The PDK used here is IHP SG13G2 with a modified .lib file: the timing, capacitance and power values were changed, while the .lef, .gds and wire RC files are unchanged. All results below are for the modified .lib, and differ from what the original PDK gives.

**src/rtl/majority_counter.sv**
```systemverilog
// majority_counter: pipelined signed vote accumulator; ports clk, rst_n, store, core_result, flush -> sign_bit, zero_flag, acc_valid, busy (+ sat_flag with MAJORITY_COUNTER_SAT_EN, which saturates box instead of wrapping)
module majority_counter #(
  parameter int W       = 30,
  parameter int CORENUM = 16,
  parameter int GROUP   = 4
) (
  input  logic               clk,
  input  logic               rst_n,
  input  logic [CORENUM-1:0] store,
  input  logic [CORENUM-1:0] core_result,
  input  logic               flush,
  output logic               sign_bit,
  output logic               zero_flag,
  output logic               acc_valid,
  output logic               busy
`ifdef MAJORITY_COUNTER_SAT_EN
  ,
  output logic               sat_flag
`endif
);
  localparam int NG = (CORENUM + GROUP - 1) / GROUP;
  localparam int PW = $clog2(GROUP + 1) + 1;
  localparam int SW = $clog2(CORENUM + 1) + 1;
  logic [2*CORENUM-1:0]    sel_q, sel_d;
  logic [2*NG*GROUP-1:0]   sel_pad;
  logic [NG-1:0][PW-1:0]   psum_q, psum_d;
  logic [W-1:0]            box_q, box_d, nxt;
  logic                    v1_q, v1_d, v2_q, v2_d, v3_q, v3_d;
  logic signed [SW-1:0]    tot;
`ifdef MAJORITY_COUNTER_SAT_EN
  logic signed [W:0]       ext;
  logic                    ovf, sat_q, sat_d;
`endif
  always_comb begin
    sel_d = '0;
    for (int k = 0; k < CORENUM; k++)
      sel_d[2*k +: 2] = (flush || !store[k]) ? 2'b00 : core_result[k] ? 2'b01 : 2'b11;
    v1_d = !flush && |store;
  end
  always_comb begin
    sel_pad = (2*NG*GROUP)'(sel_q);
    psum_d  = '0;
    for (int g = 0; g < NG; g++)
      for (int j = 0; j < GROUP; j++)
        psum_d[g] = psum_d[g] + PW'($signed(sel_pad[2*(g*GROUP+j) +: 2]));
    if (flush) psum_d = '0;
    v2_d = !flush && v1_q;
  end
  always_comb begin
    tot = '0;
    for (int g = 0; g < NG; g++)
      tot = tot + SW'($signed(psum_q[g]));
`ifdef MAJORITY_COUNTER_SAT_EN
    // one guard bit: a mismatch between the top two bits means the true sum left the W-bit range
    ext   = (W+1)'($signed(box_q)) + (W+1)'(tot);
    ovf   = ext[W] ^ ext[W-1];
    nxt   = ovf ? {ext[W], {(W-1){~ext[W]}}} : ext[W-1:0];
    sat_d = flush ? 1'b0 : sat_q | (v2_q & ovf);
`else
    nxt = box_q + W'(tot);
`endif
    box_d = flush ? '0 : v2_q ? nxt : box_q;
    v3_d  = !flush && v2_q;
  end
  always_ff @(posedge clk or negedge rst_n)
    if (!rst_n) begin
      sel_q  <= '0;
      psum_q <= '0;
      box_q  <= '0;
      v1_q   <= 1'b0;
      v2_q   <= 1'b0;
      v3_q   <= 1'b0;
`ifdef MAJORITY_COUNTER_SAT_EN
      sat_q  <= 1'b0;
`endif
    end else begin
      sel_q  <= sel_d;
      psum_q <= psum_d;
      box_q  <= box_d;
      v1_q   <= v1_d;
      v2_q   <= v2_d;
      v3_q   <= v3_d;
`ifdef MAJORITY_COUNTER_SAT_EN
      sat_q  <= sat_d;
`endif
    end
  assign sign_bit  = box_q[W-1];
  assign zero_flag = box_q == '0;
  assign acc_valid = v3_q;
  assign busy      = v1_q | v2_q | v3_q;
`ifdef MAJORITY_COUNTER_SAT_EN
  assign sat_flag  = sat_q;
`endif
endmodule

```
**config.mk**
```make
export PLATFORM = ihp-sg13g2
export DESIGN_NAME = majority_counter
export DESIGN_NICKNAME = d
export VERILOG_FILES = /design/src/rtl/majority_counter.sv
export SDC_FILE = /design/constraint.sdc
export NUM_CORES = 1
export LEC_CHECK = 0
export BUFFER_PORTS_ARGS = -buffer_cell sg13g2_buf_4
export CORE_ASPECT_RATIO = 0.7
export CORE_MARGIN = 24
export CORE_UTILIZATION = 62
export CTS_BUF_LIST = sg13g2_buf_16
export CTS_CLUSTER_DIAMETER = 100
export DETAILED_ROUTE_END_ITERATION = 7
export LIB_FILES = /design/modified/sg13g2_stdcell_typ_1p20V_25C.lib
export MAX_ROUTING_LAYER = Metal4
export PLACE_DENSITY = 0.83
export RECOVER_POWER = 25
export SLEW_MARGIN = 25
export SYNTH_ARGS = -nofsm -noshare
export SYNTH_HDL_FRONTEND = slang
export SYNTH_SLANG_ARGS = --single-unit
```
**constraint.sdc**
```tcl
create_clock -name clk -period 3.39 [get_ports clk]
set_clock_uncertainty 0.05 [all_clocks]
set_input_delay 0.678 -clock clk [delete_from_list [all_inputs] [get_ports clk]]
set_output_delay 0.678 -clock clk [all_outputs]
set_load 0.1 [all_outputs]
```
**ihp-sg13g2_excerpts/config.mk**
```make
# Some lines of ihp-sg13g2/config.mk
# A value set with ?= is a default, which the design's own settings replace.
export DONT_USE_CELLS += \
sg13g2_lgcp_1 \
sg13g2_sighold \
sg13g2_slgcp_1 \
sg13g2_dfrbp_2
export IO_PLACER_V ?= Metal2
export IO_PLACER_H ?= Metal3
export MIN_ROUTING_LAYER    ?= Metal2
export MAX_ROUTING_LAYER    ?= Metal5
```
**ihp-sg13g2_excerpts/tech.lef**
```lef
# Some lines of ihp-sg13g2/lef/sg13g2_tech.lef
LAYER Metal2
  TYPE ROUTING ;
  DIRECTION VERTICAL ;
  PITCH 0.48 ;
  WIDTH 0.20 ;
END Metal2
LAYER Metal3
  TYPE ROUTING ;
  DIRECTION HORIZONTAL ;
  PITCH 0.42 ;
  WIDTH 0.20 ;
END Metal3
LAYER Metal4
  TYPE ROUTING ;
  DIRECTION VERTICAL ;
  PITCH 0.48 ;
  WIDTH 0.20 ;
END Metal4
LAYER Metal5
  TYPE ROUTING ;
  DIRECTION HORIZONTAL ;
  PITCH 0.42 ;
  WIDTH 0.20 ;
END Metal5
# Some lines of ihp-sg13g2/lef/sg13g2_stdcell.lef
SITE CoreSite
  CLASS CORE ;
  SIZE 0.48 BY 3.78 ;
END CoreSite
```
**ihp-sg13g2_excerpts/setRC.tcl**
```tcl
# Some lines of ihp-sg13g2/setRC.tcl
# kohm/um and pF/um, for estimates until the routed wires are extracted.
set_layer_rc -layer Metal2 -resistance 2.53519E-03 -capacitance 1.69121E-04
set_layer_rc -layer Metal3 -resistance 1.54329E-03 -capacitance 1.82832E-04
set_layer_rc -layer Metal4 -resistance 6.31424E-04 -capacitance 1.66454E-04
set_layer_rc -layer Metal5 -resistance 6.84051E-04 -capacitance 8.57431E-05
set_wire_rc -signal -resistance 2.07259E-03 -capacitance 1.73072E-04
set_wire_rc -clock -resistance 2.48603E-03 -capacitance 1.44812E-04
```
**ihp-sg13g2_excerpts/modified/cells.lib**
```liberty
/* modified .lib (not the original values) */
/* An excerpt, not the whole library; the values are the modified ones that the flow read. It holds,
   for a selection of cell families, the type with the most total area after synthesis (run 1). Some
   cells of the worst setup path after synthesis (run 1) are included. Delay tables are given for
   some arcs of that path, cut to the rows and columns near its slews and loads. The other tables
   are samples, cut to their first index points. Other cells, attributes and tables are omitted. */
/* /design/modified/sg13g2_stdcell_typ_1p20V_25C.lib (modified) */
library (sg13g2_stdcell_typ_1p20V_25C) {
  delay_model : table_lookup;
  capacitive_load_unit (1,pf);
  leakage_power_unit : "1pW";
  time_unit : "1ns";
  voltage_unit : "1V";
  input_threshold_pct_fall : 50;
  input_threshold_pct_rise : 50;
  nom_voltage : 1.2;
  output_threshold_pct_fall : 50;
  output_threshold_pct_rise : 50;
  slew_lower_threshold_pct_fall : 20;
  slew_lower_threshold_pct_rise : 20;
  slew_upper_threshold_pct_fall : 80;
  slew_upper_threshold_pct_rise : 80;
  power_lut_template (POWER_7x7ds1) {
    variable_1 : input_transition_time;
    variable_2 : total_output_net_capacitance;
  }
  lu_table_template (TIMING_DELAY_7x7ds1) {
    variable_1 : input_net_transition;
    variable_2 : total_output_net_capacitance;
  }
  power_lut_template (passive_POWER_7x1ds1) {
    variable_1 : input_transition_time;
  }
  cell (sg13g2_a21oi_1) {
    area : 9.072;
    cell_leakage_power : 171.716;
    pin (Y) {
      direction : "output";
      function : "!((A1*A2)+B1)";
      max_capacitance : 0.3;
      timing () {
        related_pin : "A1";
        timing_sense : negative_unate;
        timing_type : combinational;
        cell_rise (TIMING_DELAY_7x7ds1) {
          index_1 ("0.0186, 0.0966");
          index_2 ("0.001, 0.0234, 0.039");
          values ( \
            "0.0455029, 0.173342, 0.260674", \
            "0.0704684, 0.204827, 0.29257" \
          );
        }
      }
    }
    pin (A1) {
      direction : "input";
      capacitance : 0.00352629;
    }
    pin (A2) {
      direction : "input";
      capacitance : 0.0035679;
    }
    pin (B1) {
      direction : "input";
      capacitance : 0.0033676;
    }
  }
  cell (sg13g2_and2_1) {
    area : 9.072;
    cell_leakage_power : 172.013;
    pin (X) {
      direction : "output";
      function : "(A*B)";
      max_capacitance : 0.3;
    }
    pin (A) {
      direction : "input";
      capacitance : 0.00371214;
    }
    pin (B) {
      direction : "input";
      capacitance : 0.00370274;
    }
  }
  cell (sg13g2_and4_1) {
    area : 14.5152;
    pin (X) {
      direction : "output";
      function : "(A*B*C*D)";
      max_capacitance : 0.3;
      timing () {
        related_pin : "A";
        timing_sense : positive_unate;
        timing_type : combinational;
        cell_rise (TIMING_DELAY_7x7ds1) {
          index_1 ("0.0966, 0.174, 0.3294");
          index_2 ("0.0648, 0.108");
          values ( \
            "0.348897, 0.470102", \
            "0.375166, 0.496549", \
            "0.415087, 0.536852" \
          );
        }
      }
    }
    pin (A) {
      direction : "input";
      capacitance : 0.00345986;
    }
    pin (B) {
      direction : "input";
      capacitance : 0.00364385;
    }
    pin (C) {
      direction : "input";
      capacitance : 0.00363714;
    }
    pin (D) {
      direction : "input";
      capacitance : 0.00364876;
    }
  }
  cell (sg13g2_buf_1) {
    area : 7.2576;
    cell_leakage_power : 104.801;
    pin (X) {
      direction : "output";
      function : "A";
      max_capacitance : 0.3;
      timing () {
        related_pin : "A";
        timing_sense : positive_unate;
        timing_type : combinational;
        cell_rise (TIMING_DELAY_7x7ds1) {
          index_1 ("0.0186, 0.0966");
          index_2 ("0.001, 0.0234, 0.039");
          values ( \
            "0.0591441, 0.137225, 0.18908", \
            "0.0987394, 0.177581, 0.229521" \
          );
        }
      }
    }
    pin (A) {
      direction : "input";
      capacitance : 0.00339508;
    }
  }
  cell (sg13g2_dfrbpq_1) {
    area : 48.9888;
    cell_leakage_power : 403.308;
    pin (Q) {
      direction : "output";
      function : "IQ";
      max_capacitance : 0.3;
      timing () {
        related_pin : "CLK";
        timing_sense : non_unate;
        timing_type : rising_edge;
        cell_fall (TIMING_DELAY_7x7ds1) {
          index_1 ("0.0186, 0.0966");
          index_2 ("0.001, 0.0234, 0.039");
          values ( \
            "0.145028, 0.196571, 0.229107", \
            "0.18038, 0.232042, 0.264707" \
          );
        }
      }
    }
    pin (CLK) {
      direction : "input";
      capacitance : 0.00379446;
      internal_power () {
        rise_power (passive_POWER_7x1ds1) {
          index_1 ("0.0186, 0.0966, 0.174");
          values ( \
            "0.0109363, 0.0105539, 0.01058" \
          );
        }
      }
    }
    pin (D) {
      direction : "input";
      capacitance : 0.00194488;
    }
    pin (RESET_B) {
      direction : "input";
      capacitance : 0.00696872;
    }
    ff (IQ,IQN) {
      clear : "RESET_B'";
      clocked_on : "CLK";
      next_state : "D";
    }
  }
  cell (sg13g2_inv_1) {
    area : 5.4432;
    cell_leakage_power : 73.0837;
    pin (Y) {
      direction : "output";
      function : "!(A)";
      max_capacitance : 0.3;
      timing () {
        related_pin : "A";
        timing_sense : negative_unate;
        timing_type : combinational;
        cell_rise (TIMING_DELAY_7x7ds1) {
          index_1 ("0.0186, 0.0966, 0.174");
          index_2 ("0.001, 0.0234");
          values ( \
            "0.0197421, 0.081501", \
            "0.0382401, 0.122284", \
            "0.0474809, 0.154589" \
          );
        }
      }
    }
    pin (A) {
      direction : "input";
      capacitance : 0.00298215;
    }
  }
  cell (sg13g2_mux2_1) {
    area : 18.144;
    cell_leakage_power : 204.461;
    pin (X) {
      direction : "output";
      function : "(!S*A0)+(S*A1)";
      max_capacitance : 0.3;
      timing () {
        related_pin : "A0";
        timing_sense : positive_unate;
        timing_type : combinational;
        cell_rise (TIMING_DELAY_7x7ds1) {
          index_1 ("0.0186, 0.0966");
          index_2 ("0.001, 0.0234");
          values ( \
            "0.0956479, 0.181146", \
            "0.138643, 0.224544" \
          );
        }
      }
    }
    pin (A0) {
      direction : "input";
      capacitance : 0.00297519;
    }
    pin (A1) {
      direction : "input";
      capacitance : 0.00308653;
    }
    pin (S) {
      direction : "input";
      capacitance : 0.00540383;
    }
  }
  cell (sg13g2_nand2_1) {
    area : 7.2576;
    cell_leakage_power : 89.3702;
    pin (Y) {
      direction : "output";
      function : "!(A*B)";
      max_capacitance : 0.3;
      timing () {
        related_pin : "B";
        timing_sense : negative_unate;
        timing_type : combinational;
        cell_fall (TIMING_DELAY_7x7ds1) {
          index_1 ("0.0186, 0.0966, 0.174");
          index_2 ("0.001, 0.0234");
          values ( \
            "0.032256, 0.117921", \
            "0.0549188, 0.151855", \
            "0.0680535, 0.18065" \
          );
        }
      }
    }
    pin (A) {
      direction : "input";
      capacitance : 0.00395372;
    }
    pin (B) {
      direction : "input";
      capacitance : 0.00408002;
    }
  }
  cell (sg13g2_nor2_1) {
    area : 7.2576;
    cell_leakage_power : 87.0697;
    pin (Y) {
      direction : "output";
      function : "!(A+B)";
      max_capacitance : 0.3;
      internal_power () {
        related_pin : "B";
        rise_power (POWER_7x7ds1) {
          index_1 ("0.0186, 0.0966, 0.174");
          index_2 ("0.001, 0.0234, 0.039");
          values ( \
            "0.00188939, 0.00224278, 0.0022449", \
            "0.00181883, 0.00202853, 0.00205858", \
            "0.00194916, 0.00200982, 0.00202593" \
          );
        }
      }
    }
    pin (A) {
      direction : "input";
      capacitance : 0.00367922;
    }
    pin (B) {
      direction : "input";
      capacitance : 0.00353206;
    }
  }
  cell (sg13g2_nor3_1) {
    area : 9.072;
    pin (Y) {
      direction : "output";
      function : "!(A+B+C)";
      max_capacitance : 0.3;
      timing () {
        related_pin : "B";
        timing_sense : negative_unate;
        timing_type : combinational;
        cell_rise (TIMING_DELAY_7x7ds1) {
          index_1 ("0.0186, 0.0966");
          index_2 ("0.001, 0.0234");
          values ( \
            "0.0542099, 0.205325", \
            "0.073327, 0.227159" \
          );
        }
      }
    }
    pin (A) {
      direction : "input";
      capacitance : 0.00364329;
    }
    pin (B) {
      direction : "input";
      capacitance : 0.00365693;
    }
    pin (C) {
      direction : "input";
      capacitance : 0.0035075;
    }
  }
  cell (sg13g2_nor4_1) {
    area : 10.8864;
    pin (Y) {
      direction : "output";
      function : "!(A+B+C+D)";
      max_capacitance : 0.3;
      timing () {
        related_pin : "D";
        timing_sense : negative_unate;
        timing_type : combinational;
        cell_rise (TIMING_DELAY_7x7ds1) {
          index_1 ("0.0186, 0.0966");
          index_2 ("0.001, 0.0234");
          values ( \
            "0.0541746, 0.25892", \
            "0.0727627, 0.278282" \
          );
        }
      }
    }
    pin (A) {
      direction : "input";
      capacitance : 0.00361397;
    }
    pin (B) {
      direction : "input";
      capacitance : 0.00363363;
    }
    pin (C) {
      direction : "input";
      capacitance : 0.00359652;
    }
    pin (D) {
      direction : "input";
      capacitance : 0.00342743;
    }
  }
  cell (sg13g2_o21ai_1) {
    area : 9.072;
    cell_leakage_power : 120.308;
    pin (Y) {
      direction : "output";
      function : "!((A1+A2)*B1)";
      max_capacitance : 0.3;
      timing () {
        related_pin : "A1";
        timing_sense : negative_unate;
        timing_type : combinational;
        cell_rise (TIMING_DELAY_7x7ds1) {
          index_1 ("0.0186, 0.0966, 0.174");
          index_2 ("0.001, 0.0234, 0.039");
          values ( \
            "0.051468, 0.172193, 0.254858", \
            "0.0734182, 0.197145, 0.280027", \
            "0.0876907, 0.218499, 0.301685" \
          );
        }
      }
    }
    pin (A1) {
      direction : "input";
      capacitance : 0.00337155;
    }
    pin (A2) {
      direction : "input";
      capacitance : 0.0033406;
    }
    pin (B1) {
      direction : "input";
      capacitance : 0.00320963;
    }
  }
  cell (sg13g2_or2_1) {
    area : 9.072;
    cell_leakage_power : 111.448;
    pin (X) {
      direction : "output";
      function : "(A+B)";
      max_capacitance : 0.3;
    }
    pin (A) {
      direction : "input";
      capacitance : 0.0033575;
    }
    pin (B) {
      direction : "input";
      capacitance : 0.00312408;
    }
  }
  cell (sg13g2_or3_1) {
    area : 12.7008;
    pin (X) {
      direction : "output";
      function : "(A+B+C)";
      max_capacitance : 0.3;
      timing () {
        related_pin : "C";
        timing_sense : positive_unate;
        timing_type : combinational;
        cell_fall (TIMING_DELAY_7x7ds1) {
          index_1 ("0.0186, 0.0966");
          index_2 ("0.001, 0.0234");
          values ( \
            "0.109261, 0.181739", \
            "0.137066, 0.210176" \
          );
        }
      }
    }
    pin (A) {
      direction : "input";
      capacitance : 0.00352815;
    }
    pin (B) {
      direction : "input";
      capacitance : 0.00343758;
    }
    pin (C) {
      direction : "input";
      capacitance : 0.00326819;
    }
  }
  cell (sg13g2_or4_1) {
    area : 14.5152;
    pin (X) {
      direction : "output";
      function : "(A+B+C+D)";
      max_capacitance : 0.3;
      timing () {
        related_pin : "D";
        timing_sense : positive_unate;
        timing_type : combinational;
        cell_fall (TIMING_DELAY_7x7ds1) {
          index_1 ("0.0186, 0.0966");
          index_2 ("0.001, 0.0234");
          values ( \
            "0.136495, 0.220616", \
            "0.161579, 0.246042" \
          );
        }
      }
    }
    pin (A) {
      direction : "input";
      capacitance : 0.00351948;
    }
    pin (B) {
      direction : "input";
      capacitance : 0.00339612;
    }
    pin (C) {
      direction : "input";
      capacitance : 0.00335157;
    }
    pin (D) {
      direction : "input";
      capacitance : 0.00323991;
    }
  }
  cell (sg13g2_xnor2_1) {
    area : 14.5152;
    cell_leakage_power : 148.023;
    pin (Y) {
      direction : "output";
      function : "!(A^B)";
      max_capacitance : 0.3;
      timing () {
        related_pin : "A";
        timing_sense : non_unate;
        timing_type : combinational;
        cell_rise (TIMING_DELAY_7x7ds1) {
          index_1 ("0.0186, 0.0966, 0.174");
          index_2 ("0.001, 0.0234, 0.039");
          values ( \
            "0.0440608, 0.150996, 0.223841", \
            "0.0663696, 0.177052, 0.250192", \
            "0.0802282, 0.199557, 0.273329" \
          );
        }
      }
      internal_power () {
        related_pin : "B";
        rise_power (POWER_7x7ds1) {
          index_1 ("0.0186, 0.0966, 0.174");
          index_2 ("0.001, 0.0234, 0.039");
          values ( \
            "0.00692055, 0.00689179, 0.00673478", \
            "0.0066272, 0.00676435, 0.00673102", \
            "0.00663205, 0.00677648, 0.00672864" \
          );
        }
      }
    }
    pin (A) {
      direction : "input";
      capacitance : 0.00618397;
    }
    pin (B) {
      direction : "input";
      capacitance : 0.00559714;
    }
  }
}
```
(results with the modified .lib)
Word level (Yosys, flattened, before mapping)
Cells that the tools add are included.
- flip-flop bits (word level): 81
- bits in latches: 0
- RAM bits: 0
- bits in read-only memories: 0
- output and inout port bits: 4
- logic and storage cells: 101
- memories: 0
- add/sub/neg operators: 16
- multiply operators: 0
- div/mod/pow operators: 0
- magnitude comparators: 0
- equal/unequal tests: 0
- shift operators: 0
- multiplexer cells: 35
- bitwise gates (word level): 2
- reductions and logical operators: 39
- operator list (operator ; number):
    $mux W2 ; 32
    $mux W30 ; 2
    $add A30 B30 Y30 ; 1
    $logic_not A30 Y1 ; 1
    $logic_not A1 Y1 ; 17
    $add A3 B2 Y4 ; 4
    $add A4 B4 Y4 ; 4
    $logic_or A1 B1 Y1 ; 16
    $mux W16 ; 1
    $reduce_or A16 Y1 ; 1
    $add A2 B2 Y3 ; 4
    $add A5 B4 Y6 ; 1
    $add A6 B4 Y6 ; 1
    $add A4 B4 Y5 ; 1
    $logic_and A1 B1 Y1 ; 3
    $or A1 B1 Y1 ; 2
    $reduce_bool A2 Y1 ; 1

Longest topological paths before layout
Gate-level depths: netlist (run 1).
- depth in word-level cells: 6
- mapped depth: 16

Worst setup path after synthesis (run 1)
OpenSTA, ideal clock, no wires.
- path kind: flip-flop to output port
- from: register box_q[10]
- to: output zero_flag
- arrival time: 1.752 ns
- data required time: 2.662 ns
- setup slack: 0.910 ns
- cell stages (with the launch flop): 9
- path buffers: 0
- cell sequence: dfrbpq_1 -> or4_1 -> or3_1 -> or4_1 -> nor4_1 -> and2_1 -> nand2_1 -> nor3_1 -> and4_1
- longest elaborated chain between the ends: 1
- RTL lines (element ; RTL line ; text):
    from (decl) ; 27 ; logic [W-1:0] box_q, box_d, nxt;
    from (signal assigned) ; 79 ; box_q <= box_d;
    $logic_not A30 Y1 ; 88 ; assign zero_flag = box_q == '0;
    to (decl) ; 13 ; output logic zero_flag,
No other way between the ends.

Worst setup path in the final report (run 1)
- from: register psum_q[8] (netlist bit)
- to: register box_q[10]
- longest elaborated chain between the ends: 5
- RTL lines (element ; RTL line ; text):
    from (decl) ; 26 ; logic [NG-1:0][PW-1:0] psum_q, psum_d;
    from (signal assigned) ; 78 ; psum_q <= psum_d;
    $add A5 B4 Y6 ; 52 ; tot = tot + SW'($signed(psum_q[g]));
    $add A6 B4 Y6 ; 52 ;
    $add A30 B30 Y30 ; 60 ; nxt = box_q + W'(tot);
    $mux W30 (2 in series) ; 62 ; box_d = flush ? '0 : v2_q ? nxt : box_q;
No other way between the ends. The select of a mux whose other input is x is not followed.
A chain may end at the register's enable or synchronous reset.

Use of the excerpt's cells after synthesis (run 1)
- instances and area (library cell ; number ; total area (µm²)):
    dfrbpq_1 ; 81 ; 3968.1
    xnor2_1 ; 54 ; 783.8
    nor2_1 ; 95 ; 689.5
    a21oi_1 ; 53 ; 480.8
    o21ai_1 ; 45 ; 408.2
    mux2_1 ; 16 ; 290.3
    nand2_1 ; 40 ; 290.3
    and2_1 ; 31 ; 281.2
    inv_1 ; 36 ; 196.0
    or2_1 ; 21 ; 190.5
    nor3_1 ; 20 ; 181.4
    nor4_1 ; 15 ; 163.3
    buf_1 ; 20 ; 145.2
    or3_1 ; 10 ; 127.0
    or4_1 ; 8 ; 116.1
    and4_1 ; 3 ; 43.5
    other types (19) ; 193 ; 2276.4
    total ; 741 ; 10631.7

Worst setup path after synthesis (run 1), arc by arc
OpenSTA, ideal clock, no wires.
- path kind: flip-flop to output port
- clock arrival at the launching flip-flop: 0.0000 ns
- arc by arc (library cell ; arc ; transitions ; input slew (ns) ; fanout ; output load (pF) ; arc delay (ns)):
    dfrbpq_1 ; CLK to Q ; rise to fall ; 0.0000 ; 4 ; 0.0165 ; 0.1723
    or4_1 ; C to X ; fall to fall ; 0.0554 ; 4 ; 0.0134 ; 0.2195
    or3_1 ; C to X ; fall to fall ; 0.0729 ; 3 ; 0.0097 ; 0.1569
    or4_1 ; D to X ; fall to fall ; 0.0529 ; 3 ; 0.0102 ; 0.1820
    nor4_1 ; D to Y ; fall to rise ; 0.0630 ; 2 ; 0.0078 ; 0.1270
    and2_1 ; B to X ; rise to rise ; 0.1471 ; 2 ; 0.0078 ; 0.1384
    nand2_1 ; B to Y ; rise to fall ; 0.0482 ; 3 ; 0.0100 ; 0.0772
    nor3_1 ; B to Y ; fall to rise ; 0.0701 ; 5 ; 0.0197 ; 0.1944
    and4_1 ; A to X ; rise to rise ; 0.2131 ; 1 ; 0.1000 ; 0.4842
- arrival time: 1.7518 ns
- data required time: 2.6620 ns
- setup slack: 0.9102 ns

(results with the modified .lib)
==> flow_summary.ini, run 1 <==
[route]
wl_metal4_um = 895
drt_wl_total_mm = 20.76
dr_wl_metal3_mm = 9.463
via_per_inst = 6.837
final_antenna_net_count = 0
drt_iter0_markers = 458
wl_per_cell_um = 25.01
vias = 5675
dr.pass1.iters = 5
wl_metal2_mm = 10.40
drc = 0

[job]
maxCapViolations = 0

[synthesis]
synth_area_leaders = dfrbpq_1, xnor2_1, nor2_1
syn_area_per_cell_um2 = 14.35
synth-compound-area-share_pct = 15.86
ys_types = 35
synth-simple-area-share_pct = 29.29
ys_seq_area_share_pct = 37.32
yosysTopAreaCellShare_pct = 37.32
synth_top_area_cell = dfrbpq_1
synth-xor-area-share_pct = 9.967
synth-seq-cells = 81
ys_warn_count = 1
synth_mux_area_share_pct = 2.731
syn_nets = 776
synthTopCellsByCount = nor2_1, dfrbpq_1, xnor2_1
yosysMostFrequentCell = nor2_1
synth_comb_area_leader = simple AND/OR/NAND/NOR gates
syn_area_um2 = 10630
dominantRegCellSynth = dfrbpq_1
synth_cells = 741

[sta]
timing.slew.headroom_pct = 79.58
fin_crit_sh_pct = 89.51
rsz0062_at_grt = false
setup_violations = 0
drv_slew = 0
finalHoldViolCount = 0
final.setup.tns_ns = 0
min_period_ns = 3.034
worst_pin_slew_ns = 0.5121
drv_fanout = 1
max_freq_ghz = 0.3295

[global_route]
grt_pass1_vias = 5549
antenna_found_initial = 0
grt_max_degree = 17
grt-ovfl-total = 0
grt_pass1_wl_mm = 34.06
grtUsageTotal_pct = 12.38

[floorplanning]
die_w_um = 204.5
core_area_um2 = 16560
die_y_um = 157.6
die-area_um2 = 32230
num_rows = 28
taps = 0
io-pin-count = 39
start_util_pct = 64.20

[clocking]
max-clock-path-buffers = 2
postCtsSetupRepairBufs = 0
clkSinkCount = 81
cts.htree.levels = 4
clk_latency_ns = 0.31
path_clk_slew_ns = 0.04
cts_made_buffers = 17
cts_tree = done
ctsHoldBuffers = 0
cts_resized = 0
cts_root_buf = buf_16

[critical_path]
rr_worst_depth = 14
path_class = flip-flop to flip-flop
cp_max_fo = 7
worstPathArrival_ns = 3.18
crit_required_ns = 3.53
critPathCaptureType = flip-flop
critPathLaunchType = flip-flop

[min_path]
holdPathStages = 2
min_path_type = flip-flop to flip-flop

[placed_design]
gp_congestion = 0.6427
portBuffers = 38
dp_hpwl_mm = 15.74
dp_cells = 798

[finish]
fin_cells = 830
fin_util_pct = 72.91
final_nets = 852
drive_gt1_share_pct = 7.590
syn2layout_area_growth_pct = 13.57
diodes = 0

[power]
total_power_mw = 3.664
power_density_nw_per_um2 = 303.4
ir_drop_uv = 5336
p_leak_nw = 402.9

[outcome]
status = finished, violations left
violations = fanout limit
[through the flow]
stage               worst slack [ns]  hold slack [ns]  cell area (um2)
floorplan                     0.9102           0.1831            10630
global placement              0.7241           0.2246            11240
detailed placement            0.5437           0.2324            11240
CTS                           0.3585           0.2454            12090
global route                  0.1393           0.2353            12070
finish                        0.3555           0.2454            12070
[registers in the layout, indices dropped and copies added, names as in the netlist]
name	flops
acc_valid	1
box_q	30
psum_q	16
sel_pad	32
v1_q	1
v2_q	1
[worst max-delay path, stage by stage (launching register included)]
cell,delay (ns)
dfrbpq_1,0.21
buf_1,0.21
xnor2_1,0.20
mux2_1,0.33
nand2_1,0.08
a221oi_1,0.12
nor4_1,0.23
a21oi_1,0.09
a221oi_1,0.45
nand2_1,0.21
a21oi_2,0.17
buf_1,0.24
mux2_1,0.21
xnor2_1,0.07
nor2_1,0.05
[where the power goes]
group | total [mW] | internal (mW) | switching, mW
registers | 1.53 | 1.43 | 0.103
clock network | 1.14 | 0.715 | 0.426
logic | 0.989 | 0.324 | 0.664
total | 3.66 | 2.47 | 1.19
[cell families after synthesis]
logic type,Yosys count
XOR/XNOR,73
AO/OA/AOI/OAI,160
AND/OR/NAND/NOR,343
buffers and inverters,68
multiplexers,16
flip-flops,81
[path summary, 6_finish.rpt]
kind | start | end | slack, ns
setup / recovery | psum_q[8] | box_q[10] | 0.36
hold / removal | sel_pad[6] | psum_q[0] | 0.25
setup reg to reg | psum_q[8] | box_q[10] | 0.36
hold reg to reg | sel_pad[6] | psum_q[0] | 0.25
max in group asynchronous | rst_n | psum_q[12] | 1.72
min in group asynchronous | rst_n | v2_q | 0.76
[area by class of cell]
class / instances / area [um2]
Clock buffer: 17 / 771.1
Timing Repair Buffer: 88 / 899.9
Fill cell: 765 / 4487
Multi-Input combinational cell: 592 / 6151
Sequential cell: 81 / 3968
Inverter: 37 / 203.2
Clock inverter: 15 / 81.65
[cells in the final DEF (no fill, tap or decap), types with 13 or more instances in the layout]
cell type / count
a21o_1: 20
a21oi_1: 53
a221oi_1: 22
a22oi_1: 18
and2_1: 31
buf_1: 52
buf_16: 17
buf_4: 36
dfrbpq_1: 81
inv_1: 51
mux2_1: 16
nand2_1: 40
nand3_1: 21
nand4_1: 13
nor2_1: 95
nor2b_1: 42
nor3_1: 20
nor4_1: 15
o21ai_1: 45
or2_1: 21
xnor2_1: 54
xor2_1: 19
[metal layers]
metal	GRT usage, %	up-vias	share of wire, %
Metal1	-	2806	-
Metal2	22.22	2641	50
Metal3	14.09	228	46
Metal4	0.2543	0	4.3
Metal5	-	-	0
(Power assumes the default switching activity.)
==> run 2: changes to the inputs <==
- CTS_BUF_LIST: sg13g2_buf_16 -> default
(results with the modified .lib)
==> flow_summary.ini, run 2 (synthesis results as in run 1) <==
[critical_path]
crit_required_ns = 2.66
rr_worst_depth = 14
r2r_end = box_q[10]
path_class = flip-flop to primary output
worstPathArrival_ns = 2.46
ff2ff_setup_slack_ns = 0.40
cp_max_fo = 5
critPathCaptureType = primary output
critPathLaunchType = flip-flop
r2r-start = psum_q[8]

[sta]
finalHoldViolCount = 0
fin_crit_sh_pct = 93.97
setup_violations = 0
max_freq_ghz = 0.3139
timing.slew.headroom_pct = 80.73
hold_ws_ns = 0.2421
worst_pin_slew_ns = 0.4831
final.setup.tns_ns = 0
drv_slew = 0
drv_fanout = 1
min_period_ns = 3.186
rsz0062_at_grt = false

[route]
drt_iter0_markers = 400
via_per_inst = 6.852
vias = 5687
drt_wl_total_mm = 21.00
final_antenna_net_count = 0
wl_per_cell_um = 25.30
dr.pass1.iters = 5
drc = 0

[finish]
final_cell_mix = nor2_1, dfrbpq_1, xnor2_1, a21oi_1, buf_1
final_common_cell = nor2_1
largest_reg_flops = 32
final_nets = 852
syn2layout_area_growth_pct = 13.87
multiInputGateArea_um2 = 6151
fin_util_pct = 73.10
diodes = 0
seqCellArea_um2 = 3968
fill_cells = 764
drive_gt1_share_pct = 9.398

[job]
maxCapViolations = 0

[clocking]
cts_tree = done
postCtsSetupRepairBufs = 0
cts.htree.levels = 4
cts_made_buffers = 17
clkSinkCount = 81
ctsHoldBuffers = 0
path_clk_slew_ns = 0.04
clk_latency_ns = 0.44
max-clock-path-buffers = 2
cts_root_buf = buf_8
cts_resized = 0

[power]
p_switching_mw = 1.202
pwr-share-seq_pct = 41.0
total_power_mw = 3.740
power_density_nw_per_um2 = 308.9
p_clk_share_pct = 32.5
power_frac_comb_pct = 26.5
ir_drop_uv = 5175
swShare_pct = 32.13
power.internal_mw = 2.538
p_leak_nw = 400.8

[global_route]
grtUsageTotal_pct = 12.51
grt_pass1_wl_mm = 34.44
antenna_found_initial = 0
grt_pass1_vias = 5579
grt-ovfl-total = 0
grt_max_degree = 17

[floorplanning]
die_w_um = 204.5
die-area_um2 = 32230
io-pin-count = 39
taps = 0
die_y_um = 157.6
num_rows = 28
core_area_um2 = 16560
start_util_pct = 64.20

[outcome]
violations = fanout limit
status = finished, violations left

[min_path]
hold_end = v2_q
hp-start = v1_q
min_path_type = flip-flop to flip-flop
holdPathStages = 1

[placed_design]
gp_congestion = 0.6427
portBuffers = 38
dp_hpwl_mm = 15.74
## run 2: cell types whose count changed in the layout (fill, tap and decap cells not counted)
cell / before / now
buf_8: 0 / 1
buf_2: 0 / 15
buf_16: 17 / 16
inv_1: 51 / 36
## run 2: area by class of cell
cell class,instances,share of cell area [%]
Inverter,37,1.678
Timing Repair Buffer,88,7.433
Sequential cell,81,32.77
Clock buffer,32,7.313
Multi-Input combinational cell,592,50.80
## run 2: stage by stage
stage          cells  instance area [um2]  setup slack [ns]
6_report         830                12110            0.2045
5_1_grt          830                12110           0.07870
4_1_cts          830                12120            0.2263
3_5_place_dp     798                11240            0.5437
3_3_place_gp     798                11240            0.7241
2_1_floorplan    741                10630            0.9102
## run 2: worst max-delay path, cell delays in order, from the launching register on
cell      delay, ns
dfrbpq_1       0.21
or4_1          0.26
or3_1          0.18
or4_1          0.21
nor4_1         0.16
and2_1         0.16
nand2_1        0.11
nor3_1         0.29
and4_1         0.23
buf_4          0.21
## run 2: power groups by stage
stage | combinational, mW | sequential (mW) | clock [mW]
after floorplan | 0.771 | 1.52 | 0
after global placement | 0.929 | 1.54 | 0
after detailed placement | 0.956 | 1.54 | 0
after CTS | 0.973 | 1.53 | 1.23
after global routing | 1.08 | 1.54 | 1.28
final | 0.991 | 1.53 | 1.22
## run 2: worst max path at each step
stage | start | to | cells past startpoint
after CTS | box_q[10] | zero_flag | 9
after detailed placement | psum_q[8] | box_q[10] | 14
after global placement | psum_q[4] | box_q[25] | 14
after global routing | box_q[10] | zero_flag | 9
final | box_q[10] | zero_flag | 9
after floorplan | box_q[10] | zero_flag | 8
## run 2: per-layer routing
metal / wire length [um] / part of all wire [%] / vias to the layer above / track usage (%)
Metal1: - / - / 2807 / -
Metal2: 10280 / 49 / 2615 / 22.39
Metal3: 9536 / 45 / 265 / 14.31
Metal4: 1181 / 5.6 / 0 / 0.2543
Metal5: 0 / 0 / - / -
==> run 3: changes to the inputs <==
- CORE_UTILIZATION: 62 -> 56
- MAX_ROUTING_LAYER: Metal4 -> default
- PLACE_DENSITY: 0.83 -> 0.79
- clock period: 3.39 -> 2.6 ns (I/O delays scaled with it)
(results with the modified .lib)
==> flow_summary.ini, run 3 (synthesis results as in run 1) <==
[power]
ir_drop_uv = 5593
total_power_mw = 5.053
power_density_nw_per_um2 = 407.6
p_leak_nw = 500.7

[global_route]
grt-ovfl-total = 0
grt_max_degree = 17
grt_pass1_vias = 5572
grtUsageTotal_pct = 8.148
antenna_found_initial = 0
grt_pass1_wl_mm = 33.63

[sta]
setup_violations = 1
max_freq_ghz = 0.3669
setup_slack_ns = -0.1256
finalHoldViolCount = 0
final.setup.tns_ns = -0.1256
worst_pin_slew_ns = 0.3534
drv_fanout = 1
drv_slew = 0
hold_ws_ns = 0.1445
rsz0062_at_grt = true
min_period_ns = 2.726
fin_crit_sh_pct = 104.8
timing.slew.headroom_pct = 85.90

[route]
via_per_inst = 6.620
drc = 0
vias = 5660
drt_wl_total_mm = 20.95
wl_per_cell_um = 24.50
wl_metal2_mm = 10.40
dr_wl_metal3_mm = 9.671
dr.pass1.iters = 4
drt_iter0_markers = 357
final_antenna_net_count = 0
wl_metal4_um = 864

[finish]
final_nets = 877
final_common_cell = nor2_1
diodes = 0
stdcell_area_um2 = 12400
final_cell_mix = nor2_1, buf_1, dfrbpq_1, xnor2_1, a21oi_1
multiInputGateArea_um2 = 6196
fill_cells = 863
seqCellArea_um2 = 3992
largest_reg_flops = 32
syn2layout_area_growth_pct = 16.59
fin_util_pct = 68.68
drive_gt1_share_pct = 12.63

[clocking]
cts_made_buffers = 17
max-clock-path-buffers = 2
path_clk_slew_ns = 0.04
ctsHoldBuffers = 0
cts.htree.levels = 4
cts_root_buf = buf_8
clk_latency_ns = 0.45
clkSinkCount = 81
cts_tree = done

[min_path]
min_path_type = input pin to flip-flop

[outcome]
violations = fanout limit, setup timing
status = finished, violations left

[job]
maxCapViolations = 0

[critical_path]
crit_buf_inv = 1
cpMostUsedCell = or4_1
path_class = flip-flop to primary output
cp_top_family = simple AND/OR/NAND/NOR gates
cp_max_fo = 3
worstPathArrival_ns = 2.16
path_cells = or4_1, or3_1, or4_1, nor4_2, and2_2, nand2_2, nor3_2, and4_1, buf_8
max_stage_delay_ns = 0.22
critPathLaunchType = flip-flop
critPathCaptureType = primary output
crit_required_ns = 2.03
slowest_stage = and4_1

[placed_design]
place_area_um2 = 11320
portBuffers = 38
gp_congestion = 0.4997
dp_hpwl_mm = 15.61

[floorplanning]
start_util_pct = 58.91
core_area_um2 = 18050
taps = 0
die_w_um = 212.7
num_rows = 29
die_y_um = 163.3
die-area_um2 = 34730
io-pin-count = 39
## run 3: changes by cell type in the layout (fill, tap and decap cells not counted), sizes merged
| cell | previous run | this run |
|---|---|---|
| buf | 120 | 145 |
## run 3: final timing paths
| check | from | end | slack [ns] | depth (start not counted) |
|---|---|---|---|---|
| max reg2reg | psum_q[11] | box_q[25] | 0.04 | 14 |
| max in group asynchronous | rst_n | box_q[7] | 1.29 | 3 |
| max | box_q[11] | zero_flag | -0.13 | 9 |
| min in group asynchronous | rst_n | sel_pad[14] | 0.45 | 1 |
| min reg2reg | v1_q | v2_q | 0.23 | 1 |
| min | core_result[0] | sel_pad[1] | 0.14 | 2 |
## run 3: final cells by class
| class | instances | share of cell area (%) |
|---|---|---|
| flip-flops and latches | 81 | 32.20 |
| clock buffers | 32 | 7.143 |
| inverters | 37 | 1.639 |
| repair buffers | 113 | 9.031 |
| multi-input cells | 592 | 49.99 |
## run 3: timing repair
item / in CTS / in global routing
endpoints found under the setup margin: 1 / 26
setup buffers: 2 / 15
pin swaps: 5 / 26
gates resized for setup: 7 / 19
## run 3: stage by stage
step,std cells,worst slack (ns)
5_1_grt,855,-0.1986
3_3_place_gp,806,0.1398
2_1_floorplan,741,0.1819
4_1_cts,840,-0.07640
3_5_place_dp,806,0.04262
6_report,855,-0.1256
## run 3: worst register-to-register path: cells and delay by family, from the launching register on
family / cells / stage delay [ns]
AO/OA/AOI/OAI: 5 / 0.66
XOR/XNOR: 2 / 0.38
buffers and inverters: 2 / 0.32
flip-flops: 1 / 0.23
multiplexers: 2 / 0.51
AND/OR/NAND/NOR: 3 / 0.30
## run 3: where the power goes
part / switching [mW] / internal (mW) / total, mW
logic: 0.930 / 0.525 / 1.46
registers: 0.139 / 1.87 / 2.01
clock network: 0.565 / 1.02 / 1.59
total: 1.63 / 3.42 / 5.05
## run 3: per-layer routing
layer   global-route usage (%)  vias up  part of all wire [%]
Metal1                       -     2865                     -
Metal2                   19.92     2593                    50
Metal3                   13.35      199                    46
Metal4                 0.07710        3                   4.1
Metal5                       0        -                 0.067
